==> config.mk <==
export PLATFORM = asap7
export DESIGN_NAME = dram_image_sequencer
export DESIGN_NICKNAME = d
export VERILOG_FILES = /design/src/rtl/dram_image_sequencer.sv
export SDC_FILE = /design/constraint.sdc
export NUM_CORES = 1
export LEC_CHECK = 0
export BUFFER_PORTS_ARGS = -buffer_cell BUFx2_ASAP7_75t_R
export CAP_MARGIN = 5
export CORE_ASPECT_RATIO = 0.6
export CORE_MARGIN = 1
export CORE_UTILIZATION = 50
export CORNER = WC
export CTS_CLUSTER_SIZE = 8
export DETAILED_ROUTE_END_ITERATION = 8
export GPL_TIMING_DRIVEN = 0
export HOLD_SLACK_MARGIN = 15.0
export PLACE_DENSITY = 0.73
export SETUP_SLACK_MARGIN = 10.0
export SYNTH_ARGS = -nofsm -noshare
export SYNTH_HDL_FRONTEND = slang
export SYNTH_SLANG_ARGS = --single-unit
==> constraint.sdc <==
# times in ps, capacitances in fF
create_clock -name clka -period 791 [get_ports clka]
set_input_delay 118.65 -clock clka [delete_from_list [all_inputs] [get_ports clka]]
set_output_delay 118.65 -clock clka [all_outputs]
set_load 2 [all_outputs]
==> src/rtl/dram_image_sequencer.sv <==
// Host sequencer for the downsampling CPU DRAM port: load, run, read back.
// Optional checksums are built only when SEQ_CHECKSUM_EN is defined.
module dram_image_sequencer #(
  parameter int ADDR_W    = 16,
  parameter int IMG_BYTES = 65536,
  parameter int OUT_BASE  = 0,
  parameter int OUT_BYTES = 16384
) (
  input  logic              clka,
  input  logic              rst,
  input  logic              start,
  input  logic [7:0]        s_data,
  input  logic              s_valid,
  output logic              s_ready,
  output logic [7:0]        m_data,
  output logic              m_valid,
  input  logic              m_ready,
  output logic [7:0]        data_in,
  output logic [ADDR_W-1:0] add_in,
  output logic              data_write,
  output logic              data_read,
  output logic              selection,
  output logic              enable,
  input  logic              finish,
  input  logic [7:0]        data_out,
  output logic              busy,
  output logic              done,
  output logic [15:0]       load_sum,
  output logic [15:0]       out_sum
);

  typedef enum logic [2:0] {
    IDLE, LOAD, LOAD_END, RUN, RD_REQ, RD_WAIT, SEND, DONE
  } state_t;

  localparam logic [ADDR_W:0] IMG_LAST =
    (ADDR_W+1)'(IMG_BYTES - 1);
  localparam logic [ADDR_W:0] OUT_LAST =
    (ADDR_W+1)'(OUT_BYTES > 0 ? OUT_BYTES - 1 : 0);
  localparam logic [ADDR_W-1:0] RD_BASE =
    (ADDR_W)'(OUT_BASE);

  state_t            state;
  // One extra bit so a full 2^ADDR_W image does not wrap early
  logic [ADDR_W:0]   wr_addr;
  logic [ADDR_W:0]   rd_cnt;
  logic [ADDR_W-1:0] rd_addr;

  always_ff @(posedge clka or posedge rst) begin
    if (rst) begin
      state      <= IDLE;
      s_ready    <= 1'b0;
      m_valid    <= 1'b0;
      m_data     <= '0;
      data_in    <= '0;
      add_in     <= '0;
      data_write <= 1'b0;
      data_read  <= 1'b0;
      selection  <= 1'b0;
      enable     <= 1'b0;
      busy       <= 1'b0;
      done       <= 1'b0;
      wr_addr    <= '0;
      rd_cnt     <= '0;
      rd_addr    <= '0;
`ifdef SEQ_CHECKSUM_EN
      load_sum   <= '0;
      out_sum    <= '0;
`endif
    end else begin
      data_write <= 1'b0;
      data_read  <= 1'b0;
      case (state)
        IDLE, DONE: begin
          if (start) begin
            state   <= LOAD;
            s_ready <= 1'b1;
            busy    <= 1'b1;
            done    <= 1'b0;
            wr_addr <= '0;
            rd_cnt  <= '0;
            rd_addr <= RD_BASE;
`ifdef SEQ_CHECKSUM_EN
            load_sum <= '0;
            out_sum  <= '0;
`endif
          end
        end
        LOAD: begin
          if (s_valid && s_ready) begin
            data_in    <= s_data;
            add_in     <= wr_addr[ADDR_W-1:0];
            data_write <= 1'b1;
            wr_addr    <= wr_addr + 1'b1;
`ifdef SEQ_CHECKSUM_EN
            load_sum   <= load_sum + {8'h00, s_data};
`endif
            if (wr_addr == IMG_LAST) begin
              s_ready <= 1'b0;
              state   <= LOAD_END;
            end
          end
        end
        LOAD_END: begin
          selection <= 1'b1;
          enable    <= 1'b1;
          state     <= RUN;
        end
        RUN: begin
          if (finish) begin
            enable    <= 1'b0;
            selection <= 1'b0;
            rd_addr   <= RD_BASE;
            rd_cnt    <= '0;
            if (OUT_BYTES == 0) begin
              state <= DONE;
              busy  <= 1'b0;
              done  <= 1'b1;
            end else begin
              state     <= RD_REQ;
              add_in    <= RD_BASE;
              data_read <= 1'b1;
            end
          end
        end
        RD_REQ: state <= RD_WAIT;
        RD_WAIT: begin
          m_data  <= data_out;
          m_valid <= 1'b1;
          state   <= SEND;
        end
        SEND: begin
          if (m_ready) begin
            m_valid <= 1'b0;
`ifdef SEQ_CHECKSUM_EN
            out_sum <= out_sum + {8'h00, m_data};
`endif
            if (rd_cnt == OUT_LAST) begin
              state <= DONE;
              busy  <= 1'b0;
              done  <= 1'b1;
            end else begin
              rd_cnt    <= rd_cnt + 1'b1;
              rd_addr   <= rd_addr + 1'b1;
              add_in    <= rd_addr + 1'b1;
              data_read <= 1'b1;
              state     <= RD_REQ;
            end
          end
        end
        default: state <= IDLE;
      endcase
    end
  end

`ifndef SEQ_CHECKSUM_EN
  assign load_sum = '0;
  assign out_sum  = '0;
`endif

endmodule
==> results.yml, run 1 <==
timing:
  setup_ws_ps: 201.0
  slew_violations: 0
  fmax_mhz: 1695
  finalHoldViolations: 0
  finalSetupViolCount: 0
  worst_slew_pin_slew_ps: 126.6
  hold_ws_ps: 39.40
  fin_tns_setup_ps: 0
  relSlewSlack_pct: 60.42
  rsz0062_at_grt: "no"
  fin_crit_sh_pct: 74.59
  min_period_ps: 590.0
  finClkSkew_ps: 7.933
power_and_ir_drop:
  pwr-share-clk_pct: 11.5
  leakage_nw: 954.1
  p_sw_share_pct: 41.92
  p_per_area_mw_per_mm2: 5373
  seqPwrFrac_pct: 33.4
  max-vdd-ir-drop_mv: 2.042
  p_sw_w: 0.0002141
  combPwrFrac_pct: 55.1
  p_int_w: 0.0002957
cts:
  cts_max_path_buffers: 2
  tritoncts: "built"
  htreeDepth: 3
  cts_buffers: 9
  cts_root_buffer: "BUFx4"
  clk_pin_slew_ps: 44
  hold_buffers: 0
  cts_resized: 0
  insertion_delay_ps: 98
  cts.sinks: 92
  cts_setup_buffers: 0
hold_path:
  min_path_type: "in2async"
detailed_routing:
  wl_per_cell_um: 2.040
  first_iter_violations: 180
  vias: 6107
  vias_per_cell: 7.101
  drtAntennaViolNets: 0
  first_pass_iters: 3
  wl_um: 1754
  drc: 0
synth:
  synth_compound_area_share_pct: 23.89
  synthArstFlopShare_pct: 100.0
  ys_types: 39
  ys_warn_count: 1
  synth_xor_area_share_pct: 1.192
  ys_seq_area_share_pct: 43.19
  synth.cell_area_um2: 80.74
  avgSynthCellArea_um2: 0.1376
  synthSimpleGateAreaFrac_pct: 20.33
  yosys.area.top_type_share_pct: 43.19
  synthAdderAreaFrac_pct: 0
  synth_common_cells: "DFFASRHQNx1 (92), INVx1 (72), BUFx2 (67)"
  ys.flop_type: "DFFASRHQNx1"
  synthTopCellsByArea: "DFFASRHQNx1 (43%), BUFx2 (6.0%), OA21x2 (4.3%), OAI21x1 (4.0%), AO21x1 (4.0%)"
  yosysMostFrequentCell: "DFFASRHQNx1"
  syn_inst: 587
  synth_comb_area_leader: "compound AO/OA/AOI/OAI gates"
  ys_ff_latch: 92
  yosysTopAreaCell: "DFFASRHQNx1"
critical_path:
  cp_slowest_cell: "DFFASRHQNx1"
  crit_family: "simple AND/OR/NAND/NOR gates"
  worstRegToRegCells: 8
  cp.arrival_ps: 659
  worstSetupPathType: "reg2reg"
  timing.critical_path.required_ps: 860
  crit_chain: "OR5x1 -> BUFx6f -> OR4x1 -> OR3x1 -> BUFx6f -> NAND2x2 -> BUFx6f -> OA21x2"
  path_max_fanout: 10
  start_kind: "flip-flop"
  end_kind: "flip-flop"
  path_common_cell: "BUFx6f"
  slowest_delay_ps: 125
  crit_cells: 8
  crit_buf_inv: 3
die:
  coreArea_um2: 159.0
  die_h_um: 11.84
  io_pins: 94
  rows: 36
  fp.dieW_um: 18.41
  start_util_pct: 50.77
  die-area_um2: 218.0
place:
  preCtsSetupSlack_ps: 215.5
  io_buffers: 61
  dp_hpwl_um: 1338
  place_inst: 844
  gp_congestion: 0.5915
layout:
  nets: 805
  diodes: 0
  drive_gt1_share_pct: 31.73
  area_delta_synth_final_pct: 17.71
  stdcell_count: 860
global_route:
  grt_max_degree: 37
  grt_overflow: 0
  grt_pass1_vias: 5494
  track_usage_pct: 9.782
  grt_pass1_wl_um: 2755
outcome:
  outcome: "finished, final reports clean"
run:
  max-cap-violations: 0
per-stage QoR:
stage	power, W	utilization [%]	instance area (µm²)
3_5_place_dp	0.0004539	58.67	93.31
5_1_grt	0.0005309	59.76	95.05
4_1_cts	0.0005118	59.76	95.05
6_report	0.0005107	59.76	95.05
3_3_place_gp	0.0004500	58.24	92.63
2_1_floorplan	0.0003970	-	86.08
power by group through the flow:
stage               logic (W)  clock network [W]  registers (W)
floorplan            0.000228                  0       0.000169
global placement     0.000277                  0       0.000173
detailed placement   0.000281                  0       0.000173
CTS                  0.000282          0.0000599       0.000170
global route         0.000295          0.0000635       0.000173
finish               0.000282          0.0000588       0.000170
sequential cells by signal, summed over array words and instances (netlist names), 3 cells and up:
register and count:
m_data 8, add_in 16, state 3, rd_addr 16, data_in 8, rd_cnt 17
wr_addr 17
routing by layer:
layer / part of all wire [%] / wire length (µm) / GRT usage [%]
M7: 0 / 0 / 0
M6: 0 / 0 / 0
M5: 4.2 / 73 / 2.718
M4: 12 / 211 / 3.716
M3: 46 / 804 / 17.91
M2: 38 / 665 / 23.94
final timing paths:
check | slack, ps | endpoint | start
max | 201 | add_in[3]$_DFFE_PP0P_ | rd_cnt[2]$_DFFE_PP0P_
max reg2reg | 201 | add_in[3]$_DFFE_PP0P_ | rd_cnt[2]$_DFFE_PP0P_
min | 39 | rd_cnt[11]$_DFFE_PP0P_ | rst
max in group asynchronous | 646 | state[0]$_DFFE_PP0P_ | rst
min reg2reg | 82 | m_valid$_DFFE_PP0P_ | m_valid$_DFFE_PP0P_
min in group clka | 49 | m_data[3]$_DFFE_PP0P_ | data_out[3]
cells by family after synthesis:
logic type,after synthesis
xor gates and xnor gates,6
buffers and inverters,147
DFF,92
and+or+nand+nor,173
other,2
AOI/OAI and AO/OA,167
final cells by class:
type,count,area [µm²]
multi-input combinational,346,36.67
fill,860,63.99
tie,124,5.424
timing repair buffer,63,5.088
inverter,72,3.193
clock inverter,7,0.8165
tap,72,2.100
buffer,75,5.963
sequential,92,34.88
clock buffer,9,0.9185
worst reg2reg max path: stages (launching register included):
cell,delay (ps)
DFFASRHQNx1,125
OR5x1,85
BUFx6f,37
OR4x1,85
OR3x1,62
BUFx6f,41
NAND2x2,41
BUFx6f,48
OA21x2,38
cell usage in the layout (no fill, tap or decap), types with 5 or more instances in the layout:
| cell type | instances |
|---|---|
| TIEHIx1 | 92 |
| NAND2x1 | 29 |
| OAI21x1 | 28 |
| INVx1 | 71 |
| BUFx2 | 128 |
| AOI21x1 | 16 |
| OA211x2 | 22 |
| NOR3x1 | 5 |
| AND3x1 | 23 |
| AND4x1 | 8 |
| OA21x2 | 34 |
| OR3x1 | 36 |
| AO21x1 | 37 |
| NOR2x1 | 18 |
| DFFASRHQNx1 | 92 |
| OR2x2 | 15 |
| BUFx4 | 9 |
| OR4x1 | 17 |
| OAI22x1 | 10 |
| AND2x2 | 8 |
| OR5x1 | 8 |
| TIELOx1 | 32 |
Note: power is estimated with default switching activity, not from simulation.
==> run 2: changes to the inputs <==
--- a/config.mk
+++ b/config.mk
@@ -5,6 +5,7 @@
 export SDC_FILE = /design/constraint.sdc
 export NUM_CORES = 1
 export LEC_CHECK = 0
+export ABC_AREA = 1
 export BUFFER_PORTS_ARGS = -buffer_cell BUFx2_ASAP7_75t_R
 export CAP_MARGIN = 5
 export CORE_ASPECT_RATIO = 0.6
@@ -15,7 +16,7 @@
 export DETAILED_ROUTE_END_ITERATION = 8
 export GPL_TIMING_DRIVEN = 0
 export HOLD_SLACK_MARGIN = 15.0
-export PLACE_DENSITY = 0.73
+export PLACE_DENSITY = 0.75
 export SETUP_SLACK_MARGIN = 10.0
 export SYNTH_ARGS = -nofsm -noshare
 export SYNTH_HDL_FRONTEND = slang
==> constraint.sdc (replaced) <==
# times in ps, capacitances in fF
create_clock -name clka -period 525 [get_ports clka]
set_input_delay 78.75 -clock clka [delete_from_list [all_inputs] [get_ports clka]]
set_output_delay 78.75 -clock clka [all_outputs]
set_load 2 [all_outputs]
==> run 2 against run 1 <==
  * Flip-flop and latch count did not move
  * Synthesized cell count grew 16%
  * Design area increased by 12%
  * Non-clock buffer count up 15
  * Critical path depth up 2
  * Combinational power rose by 32%
  * Sequential power up 2%
  * Core utilization rose by 0.52 points
  * Largest power group unchanged
  * Highest routed layer unchanged
==> results.yml, run 2 <==
place:
  io_buffers: 61
  gp_congestion: 0.5524
  place_area_um2: 102.0
  preCtsSetupSlack_ps: 10.23
  place_inst: 939
  dp_hpwl_um: 1338
cts:
  cts_buffers: 9
  cts_max_path_buffers: 2
  cts_root_buffer: "BUFx4"
  tritoncts: "built"
  clk_pin_slew_ps: 46
  insertion_delay_ps: 99
  cts.sinks: 92
  htreeDepth: 3
global_route:
  track_usage_pct: 8.833
  grt_max_degree: 38
  grt_overflow: 0
  grt_pass1_vias: 5446
  grt_pass1_wl_um: 2702
synth:
  ys_ff_latch: 92
  synth.cell_area_um2: 89.32
  ys_seq_area_share_pct: 39.05
  yosys.area.top_type_share_pct: 39.05
  yosysTopAreaCell: "DFFASRHQNx1"
  synth_common_cells: "INVx1 (97), DFFASRHQNx1 (92), NAND2x1 (88)"
  synthArstFlopShare_pct: 100.0
  syn_inst: 678
  yosysMostFrequentCell: "INVx1"
  ys_types: 33
  avgSynthCellArea_um2: 0.1317
  ys.flop_type: "DFFASRHQNx1"
  ys_warn_count: 1
  synthTopCellsByArea: "DFFASRHQNx1 (39%), OAI21x1 (9.1%), NAND2x1 (8.6%), NOR2x1 (8.4%), INVx1 (4.8%)"
layout:
  nets: 930
  final_area_um2: 106.6
  area_delta_synth_final_pct: 19.30
  reg.largest.list: "rd_cnt (17), wr_addr (17)"
  drive_gt1_share_pct: 25.63
  diodes: 0
  final_cell_mix: "BUFx2 (135), INVx1 (96), DFFASRHQNx1 (92), TIEHIx1 (92), NAND2x1 (87)"
  final_common_cell: "BUFx2"
  stdcell_count: 989
  finish.utilization_pct: 60.29
detailed_routing:
  first_pass_iters: 3
  drtAntennaViolNets: 0
  vias_per_cell: 6.245
  vias: 6176
  m4_length_um: 217
  wl_um: 1690
  first_iter_violations: 54
  route.m3.wl_um: 659
  wl_per_cell_um: 1.709
  drc: 0
  drt-m2-wl_um: 770
die:
  die-area_um2: 237.8
  fp.dieW_um: 19.25
  start_util_pct: 50.54
  io_pins: 94
  coreArea_um2: 176.7
  die_h_um: 12.35
  rows: 38
timing:
  rsz0062_at_grt: "no"
  hold_ws_ps: 28.01
  relSlewSlack_pct: 67.68
  fin_crit_sh_pct: 94.33
  setup_ws_ps: 29.76
  worst_slew_pin_slew_ps: 103.4
  fmax_mhz: 2019
  finalHoldViolations: 0
  finClkSkew_ps: 8.641
  finalSetupViolCount: 0
  min_period_ps: 495.2
  slew_violations: 0
power_and_ir_drop:
  p_per_area_mw_per_mm2: 6089
  p_int_w: 0.0003377
  p_sw_share_pct: 47.77
  seqPwrFrac_pct: 26.7
  pwr-share-clk_pct: 15.8
  p_sw_w: 0.0003099
  leakage_nw: 1130
  max-vdd-ir-drop_mv: 3.285
  combPwrFrac_pct: 57.5
critical_path:
  worstRegToRegCells: 10
  start_kind: "flip-flop"
  timing.critical_path.required_ps: 590
  r2r_slack_ps: 30
  path_max_fanout: 10
  cp.arrival_ps: 560
  worstSetupPathType: "reg2reg"
  end_kind: "flip-flop"
run:
  max-cap-violations: 0
hold_path:
  hold_path_depth: 3
  min_path_type: "in2reg"
outcome:
  outcome: "finished, final reports clean"
[run 2: power groups by stage]
stage	Clock, W	Combinational, W	Sequential (W)
2_1_floorplan	0	0.000292	0.000175
3_3_place_gp	0	0.000355	0.000177
3_5_place_dp	0	0.000358	0.000177
4_1_cts	0.000103	0.000361	0.000174
5_1_grt	0.000108	0.000392	0.000175
6_report	0.000102	0.000373	0.000174
[run 2: critical path, cell delays in order (launching register included)]
cell and delay [ps]:
DFFASRHQNx1 99, BUFx6f 41, INVx4 28, NAND3x2 28, BUFx6f 33, INVx2 27
NAND2x1 28, AOI21x1 52, INVx1 36, BUFx3 56, OAI22x1 30
[run 2: per-stage QoR]
| step | setup TNS, ps | total power, W |
|---|---|---|
| 5_1_grt | 0 | 0.0006757 |
| 3_3_place_gp | -12366 | 0.0005325 |
| 2_1_floorplan | 0 | 0.0004672 |
| 4_1_cts | 0 | 0.0006379 |
| 6_report | 0 | 0.0006487 |
| 3_5_place_dp | 0 | 0.0005352 |
[run 2: worst paths after layout]
| path | startpoint | endpoint |
|---|---|---|
| worst max-delay path | state[2]$_DFFE_PP0P_ | rd_cnt[7]$_DFFE_PP0P_ |
| worst min-delay path | s_data[3] | data_in[3]$_DFFE_PP0P_ |
| worst max register to register | state[2]$_DFFE_PP0P_ | rd_cnt[7]$_DFFE_PP0P_ |
| worst min register to register | done$_DFFE_PP0P_ | done$_DFFE_PP0P_ |
| max in group asynchronous | rst | add_in[8]$_DFFE_PP0P_ |
| min in group asynchronous | rst | m_data[2]$_DFFE_PP0P_ |
[run 2: metal layers]
| metal | vias to the layer above | track usage [%] | part of all wire (%) |
|---|---|---|---|
| M1 | 2434 | - | - |
| M2 | 3320 | 25.21 | 46 |
| M3 | 373 | 14.12 | 39 |
| M4 | 49 | 2.874 | 13 |
| M5 | 0 | 1.658 | 2.5 |
| M6 | 0 | 0 | 0 |
| M7 | - | 0 | 0 |
[run 2: cells by family (layout without fill, tap and decap cells)]
family                 count (synthesis)  in the layout  share of synthesized area (%)
other                                  2            124                        0.09794
AO/OA/AOI/OAI                        164            164                          20.36
flip-flops                            92             92                          39.05
AND/OR/NAND/NOR                      248            248                          27.57
XOR/XNOR                              14             14                          2.514
buffers and inverters                158            271                          10.41
[run 2: area by class of cell]
type	instances	area (µm²)
Buffer	56	4.695
Clock buffer	12	1.502
Clock inverter	4	0.3499
Fill cell	923	70.19
Inverter	102	4.695
Multi-Input combinational cell	426	45.11
Sequential cell	92	34.88
Tap cell	76	2.216
Tie cell	124	5.424
Timing Repair Buffer	97	7.684
[run 2: what timing repair did]
action | in CTS | in global routing
hold buffers | 18 | 1
resized for setup | 0 | 3
endpoints found under the hold margin | 37 | 17
pin swaps | 2 | 5
setup buffers | 1 | 14
cloned | 0 | 0
endpoints found under the setup margin | 5 | 44
==> run 3: changes to the inputs <==
--- a/config.mk
+++ b/config.mk
@@ -8,15 +8,17 @@
 export ABC_AREA = 1
 export BUFFER_PORTS_ARGS = -buffer_cell BUFx2_ASAP7_75t_R
 export CAP_MARGIN = 5
+export CELL_PAD_IN_SITES_DETAIL_PLACEMENT = 0
+export CELL_PAD_IN_SITES_GLOBAL_PLACEMENT = 1
 export CORE_ASPECT_RATIO = 0.6
 export CORE_MARGIN = 1
-export CORE_UTILIZATION = 50
+export CORE_UTILIZATION = 41
 export CORNER = WC
 export CTS_CLUSTER_SIZE = 8
 export DETAILED_ROUTE_END_ITERATION = 8
 export GPL_TIMING_DRIVEN = 0
 export HOLD_SLACK_MARGIN = 15.0
-export PLACE_DENSITY = 0.75
+export PLACE_DENSITY_LB_ADDON = 0.1
 export SETUP_SLACK_MARGIN = 10.0
 export SYNTH_ARGS = -nofsm -noshare
 export SYNTH_HDL_FRONTEND = slang
==> run 3 against run 2 <==
  * Register-to-register slack gained 3 ps
  * Clock power shrank 7%
  * Critical path type unchanged
  * Sequential power is essentially flat
  * Sequential share of layout area grew 0.16 points
  * Maximum frequency grew 0.64%
  * Worst hold slack gained 0.83 ps
  * Critical endpoint unchanged
  * Non-clock buffer count shrank 6
  * Flip-flop and latch count is the same
  * Cell count grew 0.20%
  * Combinational power is essentially flat
  * Via count grew 1.1%
==> results.yml, run 3 (synthesis results as in run 2) <==
outcome:
  outcome: "finished, final reports clean"
hold_path:
  min_path_type: "in2async"
layout:
  area_delta_synth_final_pct: 18.71
  nets: 924
  drive_gt1_share_pct: 25.14
  diodes: 0
  final_common_cell: "BUFx2"
  reg.largest.list: "rd_cnt (17), wr_addr (17)"
  nFillCells: 1164
  final_cell_mix: "BUFx2 (135), INVx1 (96), DFFASRHQNx1 (92), TIEHIx1 (92), NAND2x1 (87)"
power_and_ir_drop:
  leakage_nw: 1112
  combPwrFrac_pct: 57.9
  p_int_w: 0.0003291
  p_sw_w: 0.0003080
  pwr-share-clk_pct: 14.9
  p_sw_share_pct: 48.26
  seqPwrFrac_pct: 27.2
  p_per_area_mw_per_mm2: 6020
  max-vdd-ir-drop_mv: 3.695
critical_path:
  slowest_delay_ps: 115
  path_max_fanout: 10
  cp.arrival_ps: 583
  crit_chain: "NOR2x1 -> NAND2x2 -> NOR3x2 -> NAND3x2 -> BUFx4f -> AND2x4 -> BUFx6f -> OAI22x1"
  end_kind: "flip-flop"
  crit_buf_inv: 2
  start_kind: "flip-flop"
  timing.critical_path.required_ps: 616
  cp_slowest_cell: "DFFASRHQNx1"
  worstSetupPathType: "reg2reg"
  crit_family: "simple AND/OR/NAND/NOR gates"
detailed_routing:
  first_iter_violations: 123
  first_pass_iters: 3
  vias: 6243
  wl_um: 1850
  vias_per_cell: 6.300
  wl_per_cell_um: 1.867
  drc: 0
  drtAntennaViolNets: 0
die:
  coreArea_um2: 215.6
  die-area_um2: 282.8
  rows: 42
  start_util_pct: 41.44
  io_pins: 94
  die_h_um: 13.43
  fp.dieW_um: 21.05
cts:
  cts_buffers: 9
  htreeDepth: 3
  tritoncts: "built"
  clk_pin_slew_ps: 41
  cts_max_path_buffers: 2
  insertion_delay_ps: 99
  cts.sinks: 92
  cts_root_buffer: "BUFx4"
global_route:
  grt_pass1_wl_um: 2962
  grt_overflow: 0
  track_usage_pct: 8.278
  grt_pass1_vias: 5857
  grt_max_degree: 36
place:
  preCtsSetupSlack_ps: -0.6939
  io_buffers: 61
  dp_hpwl_um: 1458
  gp_congestion: 0.5419
timing:
  slew_violations: 0
  finalHoldViolations: 0
  relSlewSlack_pct: 57.14
  finalSetupViolCount: 0
  finClkSkew_ps: 8.283
  fin_crit_sh_pct: 93.73
  rsz0062_at_grt: "no"
  worst_slew_pin_slew_ps: 137.2
  fmax_mhz: 2032
  min_period_ps: 492.1
  fin_tns_setup_ps: 0
  setup_ws_ps: 32.93
run:
  max-cap-violations: 0
==> run 3: cell count changes in the layout (fill, tap and decap cells not counted), sizes merged <==
cell	previous run	this run
INV	106	105
BUF	165	160
==> run 3: path summary, 6_finish.rpt <==
path	start	slack, ps	cells past startpoint	to
max in group asynchronous	rst	329	5	add_in[9]$_DFFE_PP0P_
hold / removal	rst	29	3	rd_cnt[8]$_DFFE_PP0P_
setup / recovery	rd_cnt[0]$_DFFE_PP0P_	33	8	rd_cnt[7]$_DFFE_PP0P_
min in group clka	s_data[2]	31	3	data_in[2]$_DFFE_PP0P_
hold reg to reg	busy$_DFFE_PP0P_	83	1	busy$_DFFE_PP0P_
setup reg to reg	rd_cnt[0]$_DFFE_PP0P_	33	8	rd_cnt[7]$_DFFE_PP0P_
==> run 3: what timing repair did <==
action | 4_1_cts | 5_1_grt
gates cloned | 0 | 0
setup buffers | 5 | 5
pin swaps | 3 | 3
endpoints found under the setup margin | 27 | 43
hold buffers | 18 | 0
hold endpoints to repair | 51 | 0
resized for setup | 0 | 2
==> run 3: per-stage QoR <==
| step | utilization [%] | hold WS [ps] | power (W) | std cells | instance area, µm² |
|---|---|---|---|---|---|
| after global routing | 49.19 | 22.10 | 0.0006691 | 991 | 106.0 |
| final | 49.19 | 28.84 | 0.0006383 | 991 | 106.0 |
| after detailed placement | 47.43 | 84.23 | 0.0005399 | 947 | 102.2 |
| after CTS | 48.99 | 23.67 | 0.0006399 | 986 | 105.6 |
| after floorplan | - | 79.89 | 0.0004672 | 800 | 94.65 |
| after global placement | 47.11 | 84.19 | 0.0005343 | 945 | 101.6 |
==> run 3: metal layers <==
metal / vias to the layer above / track usage (%) / routed length (µm)
M3: 293 / 14.43 / 787
M4: 51 / 2.758 / 154
M6: 0 / 0 / 0
M5: 0 / 1.734 / 45
M7: - / 0 / 0
M1: 2422 / - / -
M2: 3477 / 21.86 / 862
==> run 3: power by group through the flow <==
stage / clock, W / sequential, W / combinational [W]
2_1_floorplan: 0 / 0.000175 / 0.000292
3_3_place_gp: 0 / 0.000177 / 0.000357
3_5_place_dp: 0 / 0.000178 / 0.000362
4_1_cts: 0.0000988 / 0.000174 / 0.000367
5_1_grt: 0.000103 / 0.000176 / 0.000390
6_report: 0.0000948 / 0.000174 / 0.000370
==> run 3: tightest hold or removal path, cell delays in order <==
cell,delay [ps]
BUFx2,23
BUFx2,30
INVx4,47
==> run 3: area by class of cell <==
type                    instances  area [µm²]  share of cell area, %
flip-flops and latches         92       34.88                  32.89
plain buffers                  56       4.666                  4.400
clock buffers                  13       1.443                  1.361
repair buffers                 91       7.130                  6.724
clock inverters                 3      0.2333                 0.2200
well taps                      84       2.449                  2.310
multi-input cells             426       45.11                  42.55
tie cells                     124       5.424                  5.115
inverters                     102       4.695                  4.428
